`config.mk`:
```
export PLATFORM = asap7
export DESIGN_NAME = fetch_unit_flat
export DESIGN_NICKNAME = d
export VERILOG_FILES = /design/src/rtl/fetch_unit_if.sv /design/src/rtl/fetch_unit.sv /design/src/flat_wrapper.sv
export SDC_FILE = /design/constraint.sdc
export NUM_CORES = 1
export LEC_CHECK = 0
export ABC_CLOCK_PERIOD_IN_PS = 590
export BUFFER_PORTS_ARGS = -buffer_cell BUFx4_ASAP7_75t_R
export CAP_MARGIN = 40
export CORE_UTILIZATION = 50
export CORNER = BC
export DETAILED_ROUTE_END_ITERATION = 7
export PLACE_DENSITY_LB_ADDON = 0.25
export SLEW_MARGIN = 20
export SYNTH_ARGS = -nofsm -noshare
export SYNTH_HDL_FRONTEND = slang
export SYNTH_SLANG_ARGS = --single-unit
export TNS_END_PERCENT = 1
```
`constraint.sdc`:
```
# times in ps, capacitances in fF
create_clock -name clk -period 590 [get_ports clk]
set_input_delay 59 -clock clk [delete_from_list [all_inputs] [get_ports clk]]
set_output_delay 59 -clock clk [all_outputs]
set_load 5 [all_outputs]
```
`src/rtl/fetch_unit_if.sv`:
```
// Fetch-stage bus: redirect/stall controls from decode, hazard unit and CP0,
// the instruction-ROM port, and the F/D pipeline register outputs.
interface fetch_unit_if;
    logic        stall_F;
    logic        pc_mux_sel;
    logic [31:0] npc_in;
    logic        branch_in_d;
    logic        if_eret;
    logic        exc_req;
    logic [31:0] imem_addr;
    logic [31:0] imem_rdata;
    logic [31:0] instr_d;
    logic [31:0] pc_d;
    logic [31:0] pc4_d;
    logic [4:0]  exc_code_d;
    logic        bd_d;

    modport master (
        input  stall_F, pc_mux_sel, npc_in, branch_in_d, if_eret, exc_req, imem_rdata,
        output imem_addr, instr_d, pc_d, pc4_d, exc_code_d, bd_d
    );

    modport slave (
        output stall_F, pc_mux_sel, npc_in, branch_in_d, if_eret, exc_req, imem_rdata,
        input  imem_addr, instr_d, pc_d, pc4_d, exc_code_d, bd_d
    );
endinterface

```
`src/rtl/fetch_unit.sv`:
```
// P7 MIPS fetch stage: PC register, redirect priority and F/D register.
// Define FETCH_ADEL_EN to tag misaligned / out-of-range fetches with AdEL (code 4).
module fetch_unit #(
    parameter logic [31:0] RESET_PC   = 32'h0000_3000,
    parameter logic [31:0] EXC_VECTOR = 32'h0000_4180,
    parameter logic [31:0] IMEM_LO    = 32'h0000_3000,
    parameter logic [31:0] IMEM_HI    = 32'h0000_4FFC
) (
    input logic          clk,
    input logic          reset,
    fetch_unit_if.master bus
);
`ifdef FETCH_ADEL_EN
    localparam bit ADEL_EN = 1'b1;
`else
    localparam bit ADEL_EN = 1'b0;
`endif

    logic [31:0] pc;
    logic [31:0] pc4;
    logic        adel;
    logic [31:0] instr_q;
    logic [31:0] pc_q;
    logic [31:0] pc4_q;
    logic [4:0]  exc_q;
    logic        bd_q;

    assign pc4  = pc + 32'd4;
    // With checking disabled this folds to constant 0, so exc_code_d is tied low.
    assign adel = ADEL_EN && ((pc[1:0] != 2'b00) || (pc < IMEM_LO) || (pc > IMEM_HI));

    assign bus.imem_addr  = pc;
    assign bus.instr_d    = instr_q;
    assign bus.pc_d       = pc_q;
    assign bus.pc4_d      = pc4_q;
    assign bus.exc_code_d = exc_q;
    assign bus.bd_d       = bd_q;

    always_ff @(posedge clk or negedge reset) begin
        if (!reset) begin
            pc      <= RESET_PC;
            instr_q <= 32'h0;
            pc_q    <= 32'h0;
            pc4_q   <= 32'h0;
            exc_q   <= 5'd0;
            bd_q    <= 1'b0;
        end else if (bus.exc_req) begin
            pc      <= EXC_VECTOR;
            instr_q <= 32'h0;
            pc_q    <= pc;
            pc4_q   <= pc4;
            exc_q   <= 5'd0;
            bd_q    <= 1'b0;
        end else if (bus.stall_F) begin
            // Hold everything; decode re-issues any redirect once the stall drops.
        end else if (bus.if_eret) begin
            pc      <= bus.npc_in;
            instr_q <= 32'h0;
            pc_q    <= pc;
            pc4_q   <= pc4;
            exc_q   <= 5'd0;
            bd_q    <= 1'b0;
        end else begin
            pc      <= bus.pc_mux_sel ? bus.npc_in : pc4;
            instr_q <= adel ? 32'h0 : bus.imem_rdata;
            pc_q    <= pc;
            pc4_q   <= pc4;
            exc_q   <= adel ? 5'd4 : 5'd0;
            bd_q    <= bus.branch_in_d;
        end
    end
endmodule

```
`src/flat_wrapper.sv`:
```
// flat-port wrapper written by rule: the top's interface ports become plain ports
module fetch_unit_flat 
#(
    parameter logic [31:0] RESET_PC   = 32'h0000_3000,
    parameter logic [31:0] EXC_VECTOR = 32'h0000_4180,
    parameter logic [31:0] IMEM_LO    = 32'h0000_3000,
    parameter logic [31:0] IMEM_HI    = 32'h0000_4FFC
)
  (clk, reset, bus_stall_F, bus_pc_mux_sel, bus_npc_in, bus_branch_in_d, bus_if_eret, bus_exc_req, bus_imem_rdata, bus_imem_addr, bus_instr_d, bus_pc_d, bus_pc4_d, bus_exc_code_d, bus_bd_d);
  fetch_unit_if bus_i ();
  input logic clk;
  input logic reset;
  input wire logic [$bits(bus_i.stall_F)-1:0] bus_stall_F;
  input wire logic [$bits(bus_i.pc_mux_sel)-1:0] bus_pc_mux_sel;
  input wire logic [$bits(bus_i.npc_in)-1:0] bus_npc_in;
  input wire logic [$bits(bus_i.branch_in_d)-1:0] bus_branch_in_d;
  input wire logic [$bits(bus_i.if_eret)-1:0] bus_if_eret;
  input wire logic [$bits(bus_i.exc_req)-1:0] bus_exc_req;
  input wire logic [$bits(bus_i.imem_rdata)-1:0] bus_imem_rdata;
  output wire logic [$bits(bus_i.imem_addr)-1:0] bus_imem_addr;
  output wire logic [$bits(bus_i.instr_d)-1:0] bus_instr_d;
  output wire logic [$bits(bus_i.pc_d)-1:0] bus_pc_d;
  output wire logic [$bits(bus_i.pc4_d)-1:0] bus_pc4_d;
  output wire logic [$bits(bus_i.exc_code_d)-1:0] bus_exc_code_d;
  output wire logic [$bits(bus_i.bd_d)-1:0] bus_bd_d;
  assign bus_i.stall_F = bus_stall_F;
  assign bus_i.pc_mux_sel = bus_pc_mux_sel;
  assign bus_i.npc_in = bus_npc_in;
  assign bus_i.branch_in_d = bus_branch_in_d;
  assign bus_i.if_eret = bus_if_eret;
  assign bus_i.exc_req = bus_exc_req;
  assign bus_i.imem_rdata = bus_imem_rdata;
  assign bus_imem_addr = bus_i.imem_addr;
  assign bus_instr_d = bus_i.instr_d;
  assign bus_pc_d = bus_i.pc_d;
  assign bus_pc4_d = bus_i.pc4_d;
  assign bus_exc_code_d = bus_i.exc_code_d;
  assign bus_bd_d = bus_i.bd_d;
  fetch_unit #(.RESET_PC(RESET_PC), .EXC_VECTOR(EXC_VECTOR), .IMEM_LO(IMEM_LO), .IMEM_HI(IMEM_HI)) u_core (.clk(clk), .reset(reset), .bus(bus_i));
endmodule
```
# After elaboration in Yosys (flattened, before gate mapping)
# Cells that the tools add are included.
classes:
  addsub: 1
  n_mul: 0
  n_div: 0
  order_cmp: 0
  eq_ne: 1
  n_shift: 0
  muxes: 16
  n_bitwise: 0
  reduce_logical: 0
ops:
  columns: ["op", "count"]
  rows:
  - ["2-to-1 mux 32 bit", 11]
  - ["adder 32 x 3 -> 32 bit (second input constant)", 1]
  - ["2-to-1 mux 5 bit", 2]
  - ["2-to-1 mux 1 bit", 3]
  - ["inequality test 2 x 1 -> 1 bit (second input constant)", 1]
totals:
  reg_bits: 134
  latchBits: 0
  ram_bits: 0
  mem_bits_ro: 0
  input_bits: 71
  output_inout_bits: 134
  wordCells: 24
  memories: 0

# Logic depth before layout (Yosys ltp)
# Gate-level depths: netlist (run 1).
depth:
  word_depth: 5
  mapped_depth: 8
  mapped_depth_nobuf: 5

# Worst setup path before layout (run 1)
# No wires, ideal clock.
synth_timing:
  path_kind: "flip-flop to flip-flop"
  start: "register u_core.pc[5] (netlist: u_core.bus.imem_addr[5])"
  end: "register u_core.pc[28] (netlist: u_core.bus.imem_addr[28])"
  setup_ps: 14.6
  arrival_time_ps: 200.8
  required_time_ps: 575.4
  path_slack_ps: 374.6
  path_stages_with_launch: 8
  path_buffers: 2
  period_less_slack_ps: 215.4
  path_cell_list: "DFFASRHQNx1 > OR4x1 > OR4x1 > BUFx6f > BUFx6f > OAI21x1 > AND3x1 > OR2x2"
synth_between:
  elab_chain_cells: 5
synth_lines:
  columns: ["element", "line_no", "source"]
  rows:
  - ["start: declaration", "fetch_unit.sv:19", "logic [31:0] pc;"]
  - ["start signal: assignment", "fetch_unit.sv:57", "pc <= bus.npc_in;"]
  - ["start signal: assignment", "fetch_unit.sv:64", "pc <= bus.pc_mux_sel ? bus.npc_in : pc4;"]
  - ["adder 32 x 3 -> 32 bit", "fetch_unit.sv:28", "assign pc4 = pc + 32'd4;"]
  - ["2-to-1 mux 32 bit", "fetch_unit.sv:64", null]
  - ["2-to-1 mux 32 bit", "fetch_unit.sv:56", "end else if (bus.if_eret) begin"]
  - ["2-to-1 mux 32 bit", "fetch_unit.sv:54", "end else if (bus.stall_F) begin"]
  - ["2-to-1 mux 32 bit", "fetch_unit.sv:47", "end else if (bus.exc_req) begin"]
# Every way passes these cells. The select of a mux whose other input is x is not followed.
# A chain may end at the register's enable or synchronous reset.

# Worst setup path after layout (run 1)
layout_timing:
  start: "register u_core.pc[2] (netlist: u_core.bus.imem_addr[2])"
  end: "register u_core.pc[25] (netlist: u_core.bus.imem_addr[25])"
# Same word-level chain as after synthesis.

==> results of run 1 <==
==> synthesized netlist by cell type <==
library cell  instances
XNOR2x1               3
OR5x1                 8
AO21x1               47
AO222x2               7
INVx2                 1
OR2x2                11
OR3x1                41
INVx1               132
NOR3x1                1
BUFx6f                4
OR4x1                11
OA222x2               3
XNOR2x2               8
AO22x1                1
AND4x1                1
BUFx3                 1
TIELOx1               1
OA22x2                1
OAI21x1              11
AND3x1               26
NOR2x1                7
DFFASRHQNx1         127
NOR3x2                1
AND2x2                8
OA211x2               7
OR4x2                 1
TIEHIx1               1
NAND2x1               8
OA21x2               39
AO32x1               50
AOI21x1               4
AO221x1               4
AOI211x1              2
BUFx2                48
BUFx4f                1
==> worst min-delay path by stage <==
stage                                   from                  endpoint  slack, ps  cells after the start
after floorplan                        reset  u_core.bus.imem_addr[12]         33                      0
final                                  reset       u_core.bus.pc4_d[5]          4                      1
after global placement    u_core.bus.pc_d[2]        u_core.bus.pc_d[2]         40                      1
after global routing                   reset       u_core.bus.pc4_d[5]          3                      1
after detailed placement  u_core.bus.pc_d[2]        u_core.bus.pc_d[2]         40                      1
after CTS                              reset       u_core.bus.pc4_d[5]          5                      1
==> layout make-up <==
| type | count | area share |
|---|---|---|
| Clock buffer | 23 | 0.0356 |
| Clock inverter | 8 | 0.00539 |
| Inverter | 133 | 0.0479 |
| Multi-Input combinational cell | 311 | 0.270 |
| Sequential cell | 127 | 0.395 |
| Tap cell | 98 | 0.0235 |
| Tie cell | 132 | 0.0474 |
| Timing Repair Buffer | 204 | 0.175 |
==> registers in the layout, summed over array words and instances (netlist names) <==
| signal | count |
|---|---|
| u_core.bus.bd_d | 1 |
| u_core.bus.pc_d | 30 |
| u_core.bus.imem_addr | 32 |
| u_core.bus.pc4_d | 32 |
| u_core.bus.instr_d | 32 |
==> logic make-up (layout without fill, tap and decap cells) <==
family	after synthesis	after routing	share of synthesized area
buffers and inverters	187	368	0.111
AO/OA/AOI/OAI	176	176	0.213
flip-flops	127	127	0.528
AND/OR/NAND/NOR	124	124	0.127
XOR/XNOR	11	11	0.0198
other	2	132	0.000960
==> per-layer routing <==
metal | track usage | up-vias
M4 | 0.0388 | 176
M2 | 0.274 | 3994
M5 | 0.0614 | 2
M6 | 0 | 2
M3 | 0.197 | 707
M7 | 0.00260 | -
M1 | - | 2608
==> worst max-delay path, stage by stage, from the launching register on <==
cell and delay (ps):
DFFASRHQNx1 61, OR4x1 38, OR4x1 83, OR4x2 59
XNOR2x1 20, AO222x2 30
==> through the flow <==
stage | hold slack, ps | setup WS, ps | util
after floorplan | 33.2 | 375 | -
after global placement | 40.1 | 247 | 0.652
after detailed placement | 39.7 | 268 | 0.656
after CTS | 5.16 | 291 | 0.684
after global routing | 3.22 | 281 | 0.684
final | 4.39 | 284 | 0.684
==> power by group <==
part | total [mW] | internal, mW | switching, mW
combinational | 0.196 | 0.0877 | 0.108
sequential | 0.263 | 0.249 | 0.0133
clock | 0.346 | 0.209 | 0.137
total | 0.805 | 0.547 | 0.258
==> flow_summary.yaml, run 1 <==
cts:
  cts-root-buf: "BUFx4"
  cts_setup_buffers: 0
  cts_hold_repair.buffers: 0
  clock_latency_ps: 62
  ctsHtreeMaxLevel: 4
  cts.clk_slew.worst_paths_ps: 11
  cts_num_sinks: 127
  post_cts_resized: 0
  cts_tree: "built"
  cts_made_buffers: 17
  ctsLongestPathBuffers: 2
synthesis:
  netlist_top_cells_area: "DFFASRHQNx1, AO32x1, INVx1"
  ys_warn_count: 1
  syn_avg_cell_area_um2: 0.145
  ys_types: 35
  synthCells: 627
  ys_seq_area_frac: 0.528
  synth_seq_cells: 127
  synth_area_um2: 91.2
  synth_top_area_frac: 0.528
  synth_area_leader_cell: "DFFASRHQNx1"
min_path:
  hold_path.class: "in2async"
global_route:
  first_global_vias: 6585
  overflow: 0
  grt_start_max_net_pins: 68
  track_usage: 0.115
  grt_pass1_wl_um: 3510
drt:
  ant_nets: 0
  vias_per_cell: 7.23
  drc: 0
  drtPass1Iterations: 4
  drt-initial-drc-count: 233
  wl_um: 2290
  wl_per_cell_um: 2.21
  vias: 7489
  drt-m2-wl_um: 780
  top_layer: "M7"
  m4_length_um: 322
  wl_m3_um: 1000
finish:
  fin_area_um2: 122
  multi_input_area_um2: 32.8
  final_cell_mix: "BUFx4, INVx1, DFFASRHQNx1, TIEHIx1, AO32x1"
  layout_commonest_cell: "BUFx4"
  num-fill-cells: 950
  fin_cells: 1036
  syn2layout_area_growth_pct: 33.5
  seq_area_um2: 48.1
  diodes: 0
  nets: 997
  layout-drive-gt1-share: 0.343
sta:
  slew_violations: 0
  rsz0062_at_grt: "false"
  hold_viol: 0
  slew_headroom: 0.443
  tightest_slew_ps: 178
  finalCritPeriodShare: 0.519
  fmax_mhz: 3270
  setup_viol: 0
  setup-tns-final_ps: 0
  period_minus_slack_ps: 306
  finClkSkew_ps: 4.31
floorplan:
  fp.dieArea_um2: 240
  initial_core_util: 0.512
  die_x_um: 15.5
  die_h_um: 15.5
  io_pins: 205
  core-area_um2: 178
  rows: 49
setup_path:
  worstPathRequired_ps: 645
  path_max_fanout: 22
  rr_worst_depth: 5
  startpoint: "u_core.bus.imem_addr[2]"
  cp-endpoint: "u_core.bus.imem_addr[25]"
  startpoint_type: "flop"
  worstPathArrival_ps: 361
  worstSetupPathType: "reg2reg"
  worst_setup_path_end_kind: "flop"
  reg2reg_to: "u_core.bus.imem_addr[25]"
  regToRegSetupSlack_ps: 284
  reg2reg_from: "u_core.bus.imem_addr[2]"
flow_run:
  maxCapViolations: 0
pwr:
  ir_worst_vdd_uv: 2540
  powerDensity_nw_per_um2: 6610
  p_leak_nw: 60.9
  total_power_uw: 805
status:
  status: "complete, no violations"
placed_design:
  routabilityCongestion: 0.580
  port-buffer-count: 199
  dp_cells: 1005
  dp_hpwl_um: 1620
  place_area_um2: 117
(Power assumes the default switching activity.)
==> run 2: changes to the inputs <==
- ABC_CLOCK_PERIOD_IN_PS: 590 -> 260
- CORE_UTILIZATION: 50 -> 48
- clock period: 590 -> 260 ps (I/O delays scaled with it)
==> flow_summary.yaml, run 2 (synthesis gave the netlist of run 1 again) <==
status:
  status: "complete, no violations"
global_route:
  grt_start_max_net_pins: 53
  overflow: 0
  track_usage: 0.120
  grt_pass1_wl_um: 3800
  first_global_vias: 7365
floorplan:
  die_x_um: 15.8
  rows: 50
  fp.dieArea_um2: 249
  initial_core_util: 0.492
  core-area_um2: 185
  io_pins: 205
  die_h_um: 15.8
cts:
  ctsLongestPathBuffers: 2
  clock_latency_ps: 61
  cts_made_buffers: 17
  cts_tree: "built"
  ctsHtreeMaxLevel: 4
  cts-root-buf: "BUFx4"
  cts_num_sinks: 127
  post_cts_resized: 0
  cts.clk_slew.worst_paths_ps: 12
drt:
  drc: 0
  vias_per_cell: 6.74
  wl_um: 2450
  drtPass1Iterations: 4
  vias: 7870
  drt-initial-drc-count: 220
  wl_per_cell_um: 2.10
  ant_nets: 0
flow_run:
  maxCapViolations: 0
sta:
  setup_viol: 0
  period_minus_slack_ps: 242
  slew_headroom: 0.601
  setup-tns-final_ps: 0
  rsz0062_at_grt: "false"
  holdWs_ps: 1.22
  finClkSkew_ps: 3.82
  hold_viol: 0
  tightest_slew_ps: 128
  fmax_mhz: 4130
  slew_violations: 0
  finalCritPeriodShare: 0.932
setup_path:
  reg2reg_to: "u_core.bus.imem_addr[25]"
  rr_worst_depth: 5
  regToRegSetupSlack_ps: 18
  worst_setup_path_end_kind: "flop"
  worstPathRequired_ps: 315
  worstPathArrival_ps: 297
  worstSetupPathType: "reg2reg"
  path_max_fanout: 8
  reg2reg_from: "u_core.bus.imem_addr[7]"
  startpoint_type: "flop"
pwr:
  p_leak_nw: 67.6
  total_power_mw: 1.94
  powerDensity_nw_per_um2: 14700
  ir_worst_vdd_uv: 5840
placed_design:
  routabilityCongestion: 0.554
  port-buffer-count: 199
  dp_cells: 1021
  dp_hpwl_um: 1700
finish:
  fin_cells: 1167
  syn2layout_area_growth_pct: 44.3
  num-fill-cells: 967
  diodes: 0
  layout-drive-gt1-share: 0.423
  nets: 1125
  final_util: 0.711
  final_cell_mix: "BUFx4, INVx1, DFFASRHQNx1, TIEHIx1, BUFx2"
  layout_commonest_cell: "BUFx4"
min_path:
  hold_path.class: "in2async"
run 2: changes by cell type in the layout (fill, tap and decap cells not counted), moves of 2 or more:
cell | previous run | this run
BUFx12 | 2 | 5
BUFx16f | 2 | 0
BUFx2 | 2 | 114
BUFx3 | 2 | 14
BUFx6f | 0 | 5
INVx4 | 5 | 3
INVx5 | 0 | 4
run 2: final cells by class:
cell class                 count  area (µm²)  area share
clock buffer                  23        4.71      0.0358
clock inverter                 9       0.816     0.00621
inverter                     133        5.83      0.0443
multi-input combinational    311        32.8       0.249
sequential                   127        48.1       0.366
tap                          100        2.92      0.0222
tie                          132        5.77      0.0439
timing repair buffer         332        30.6       0.232
run 2: repair_timing:
action	4_1_cts	5_1_grt
endpoints found under the hold margin	118	3
hold buffers	111	3
setup buffers	0	0
run 2: stage by stage:
step / cell area, µm² / setup slack, ps
3_5_place_dp: 118 / 23.8
5_1_grt: 132 / 13.6
6_report: 132 / 17.6
2_1_floorplan: 96.9 / 44.6
4_1_cts: 131 / 20.6
3_3_place_gp: 118 / 26.3
run 2: how the worst max path moves through the flow:
| stage | slack (ps) | endpoint | start | cells past startpoint |
|---|---|---|---|---|
| 2_1_floorplan | 45 | u_core.bus.imem_addr[28] | u_core.bus.imem_addr[5] | 7 |
| 3_3_place_gp | 26 | u_core.bus.imem_addr[25] | u_core.bus.imem_addr[7] | 5 |
| 3_5_place_dp | 24 | u_core.bus.imem_addr[25] | u_core.bus.imem_addr[7] | 5 |
| 4_1_cts | 21 | u_core.bus.imem_addr[25] | u_core.bus.imem_addr[7] | 5 |
| 5_1_grt | 14 | u_core.bus.imem_addr[25] | u_core.bus.imem_addr[7] | 5 |
| 6_report | 18 | u_core.bus.imem_addr[25] | u_core.bus.imem_addr[7] | 5 |
run 2: power breakdown:
part           internal, mW  switching [mW]
clock                 0.530           0.324
sequential            0.566          0.0268
combinational         0.228           0.263
run 2: metal layers:
metal,wire [µm],up-vias,global-route usage
M7,0,-,0
M5,140,0,0.0416
M6,0,0,0
M4,352,144,0.0463
M3,1160,681,0.236
M2,801,4182,0.271
M1,-,2863,-
run 2: critical path, cell delays in order, from the launching register on:
cell	delay [ps]
DFFASRHQNx1	52
OR4x1	39
OR4x1	48
OR4x2	44
XNOR2x1	19
AO222x2	30
==> run 3: changes to the inputs <==
- CORE_MARGIN: default -> 0.5
==> flow_summary.yaml, run 3 (synthesis gave the netlist of run 1 again) <==
cts:
  cts_num_sinks: 127
  cts.clk_slew.worst_paths_ps: 10
  post_cts_resized: 0
  cts_made_buffers: 17
  ctsLongestPathBuffers: 2
  ctsHtreeMaxLevel: 4
  clock_latency_ps: 61
  cts-root-buf: "BUFx4"
  cts_tree: "built"
sta:
  setup-tns-final_ps: 0
  setup_viol: 0
  fmax_mhz: 4090
  slew_violations: 0
  tightest_slew_ps: 170
  rsz0062_at_grt: "false"
  hold_viol: 0
  period_minus_slack_ps: 244
  finClkSkew_ps: 3.37
  finalCritPeriodShare: 0.940
  slew_headroom: 0.468
setup_path:
  reg2reg_to: "u_core.bus.pc4_d[21]"
  worstPathArrival_ps: 291
  regToRegSetupSlack_ps: 16
  rr_worst_depth: 6
  path_max_fanout: 8
  worst_setup_path_end_kind: "flop"
  startpoint_type: "flop"
  startpoint: "u_core.bus.imem_addr[7]"
  reg2reg_from: "u_core.bus.imem_addr[7]"
  worstSetupPathType: "reg2reg"
  worstPathRequired_ps: 306
global_route:
  grt_pass1_wl_um: 3610
  first_global_vias: 7225
  track_usage: 0.132
  overflow: 0
  grt_start_max_net_pins: 66
finish:
  num-fill-cells: 909
  multi_input_area_um2: 32.8
  diodes: 0
  layout_commonest_cell: "BUFx4"
  seq_area_um2: 48.1
  syn2layout_area_growth_pct: 44.1
  nets: 1127
  final_cell_mix: "BUFx4, INVx1, DFFASRHQNx1, TIEHIx1, BUFx2"
  layout-drive-gt1-share: 0.423
  fin_cells: 1167
floorplan:
  die_h_um: 14.8
  rows: 50
  io_pins: 205
  initial_core_util: 0.492
  die_x_um: 14.8
  fp.dieArea_um2: 218
  core-area_um2: 185
status:
  status: "complete, no violations"
pwr:
  ir_worst_vdd_uv: 5350
  powerDensity_nw_per_um2: 14400
  p_leak_nw: 67.3
drt:
  vias_per_cell: 6.89
  drtPass1Iterations: 4
  wl_per_cell_um: 2.02
  drc: 0
  ant_nets: 0
  vias: 8045
  wl_um: 2360
  drt-initial-drc-count: 216
flow_run:
  maxCapViolations: 0
placed_design:
  routabilityCongestion: 0.556
  dp_cells: 1023
  dp_hpwl_um: 1580
  port-buffer-count: 199
min_path:
  hold_path.class: "in2async"
[run 3: layout make-up]
class | instances | area share
clock buffers | 27 | 0.0376
clock inverters | 3 | 0.00178
inverters | 133 | 0.0444
multi-input cells | 311 | 0.250
flip-flops and latches | 127 | 0.367
well taps | 100 | 0.0222
tie cells | 132 | 0.0440
repair buffers | 334 | 0.234
[run 3: worst max path at each step]
stage	cells after the start	to	slack [ps]
after floorplan	7	u_core.bus.imem_addr[28]	45
after global placement	6	u_core.bus.pc4_d[21]	24
after detailed placement	6	u_core.bus.pc4_d[21]	22
after CTS	6	u_core.bus.pc4_d[21]	18
after global routing	6	u_core.bus.pc4_d[21]	12
final	6	u_core.bus.pc4_d[21]	16
[run 3: metal layers]
layer	up-vias	wire [µm]	track usage	part of all wire
M4	154	314	0.0331	0.13
M3	735	1150	0.260	0.49
M2	4291	773	0.314	0.33
M7	-	0	0	0
M6	0	0	0	0
M5	0	122	0.0436	0.052
M1	2865	-	-	-
[run 3: worst max-delay path: stages (launching register included)]
cell	delay (ps)
DFFASRHQNx1	52
OR4x1	39
OR4x1	45
BUFx3	26
OR3x1	28
XNOR2x2	24
AO21x1	13
[run 3: power breakdown]
| group | internal (mW) | leakage (nW) | switching, mW |
|---|---|---|---|
| Clock | 0.525 | 4.76 | 0.288 |
| Combinational | 0.229 | 48.8 | 0.262 |
| Sequential | 0.567 | 13.8 | 0.0268 |
| Total | 1.32 | 67.3 | 0.577 |
[run 3: through the flow]
step                      worst slack (ps)  total power, mW   util  cell area, µm²  hold WS [ps]
final                                 15.6             1.90  0.709             131          2.33
after global routing                  11.7             1.94  0.709             131         0.869
after CTS                             18.2             1.90  0.707             131        0.0749
after detailed placement              21.8             1.05  0.637             118          41.0
after global placement                23.9             1.05  0.637             118          39.9
after floorplan                       44.6            0.886      -            96.9         0.208
[run 3: repair_timing]
action                                 CTS  global route
hold buffers                           108             6
setup buffers                            0             0
endpoints found under the hold margin  123            10
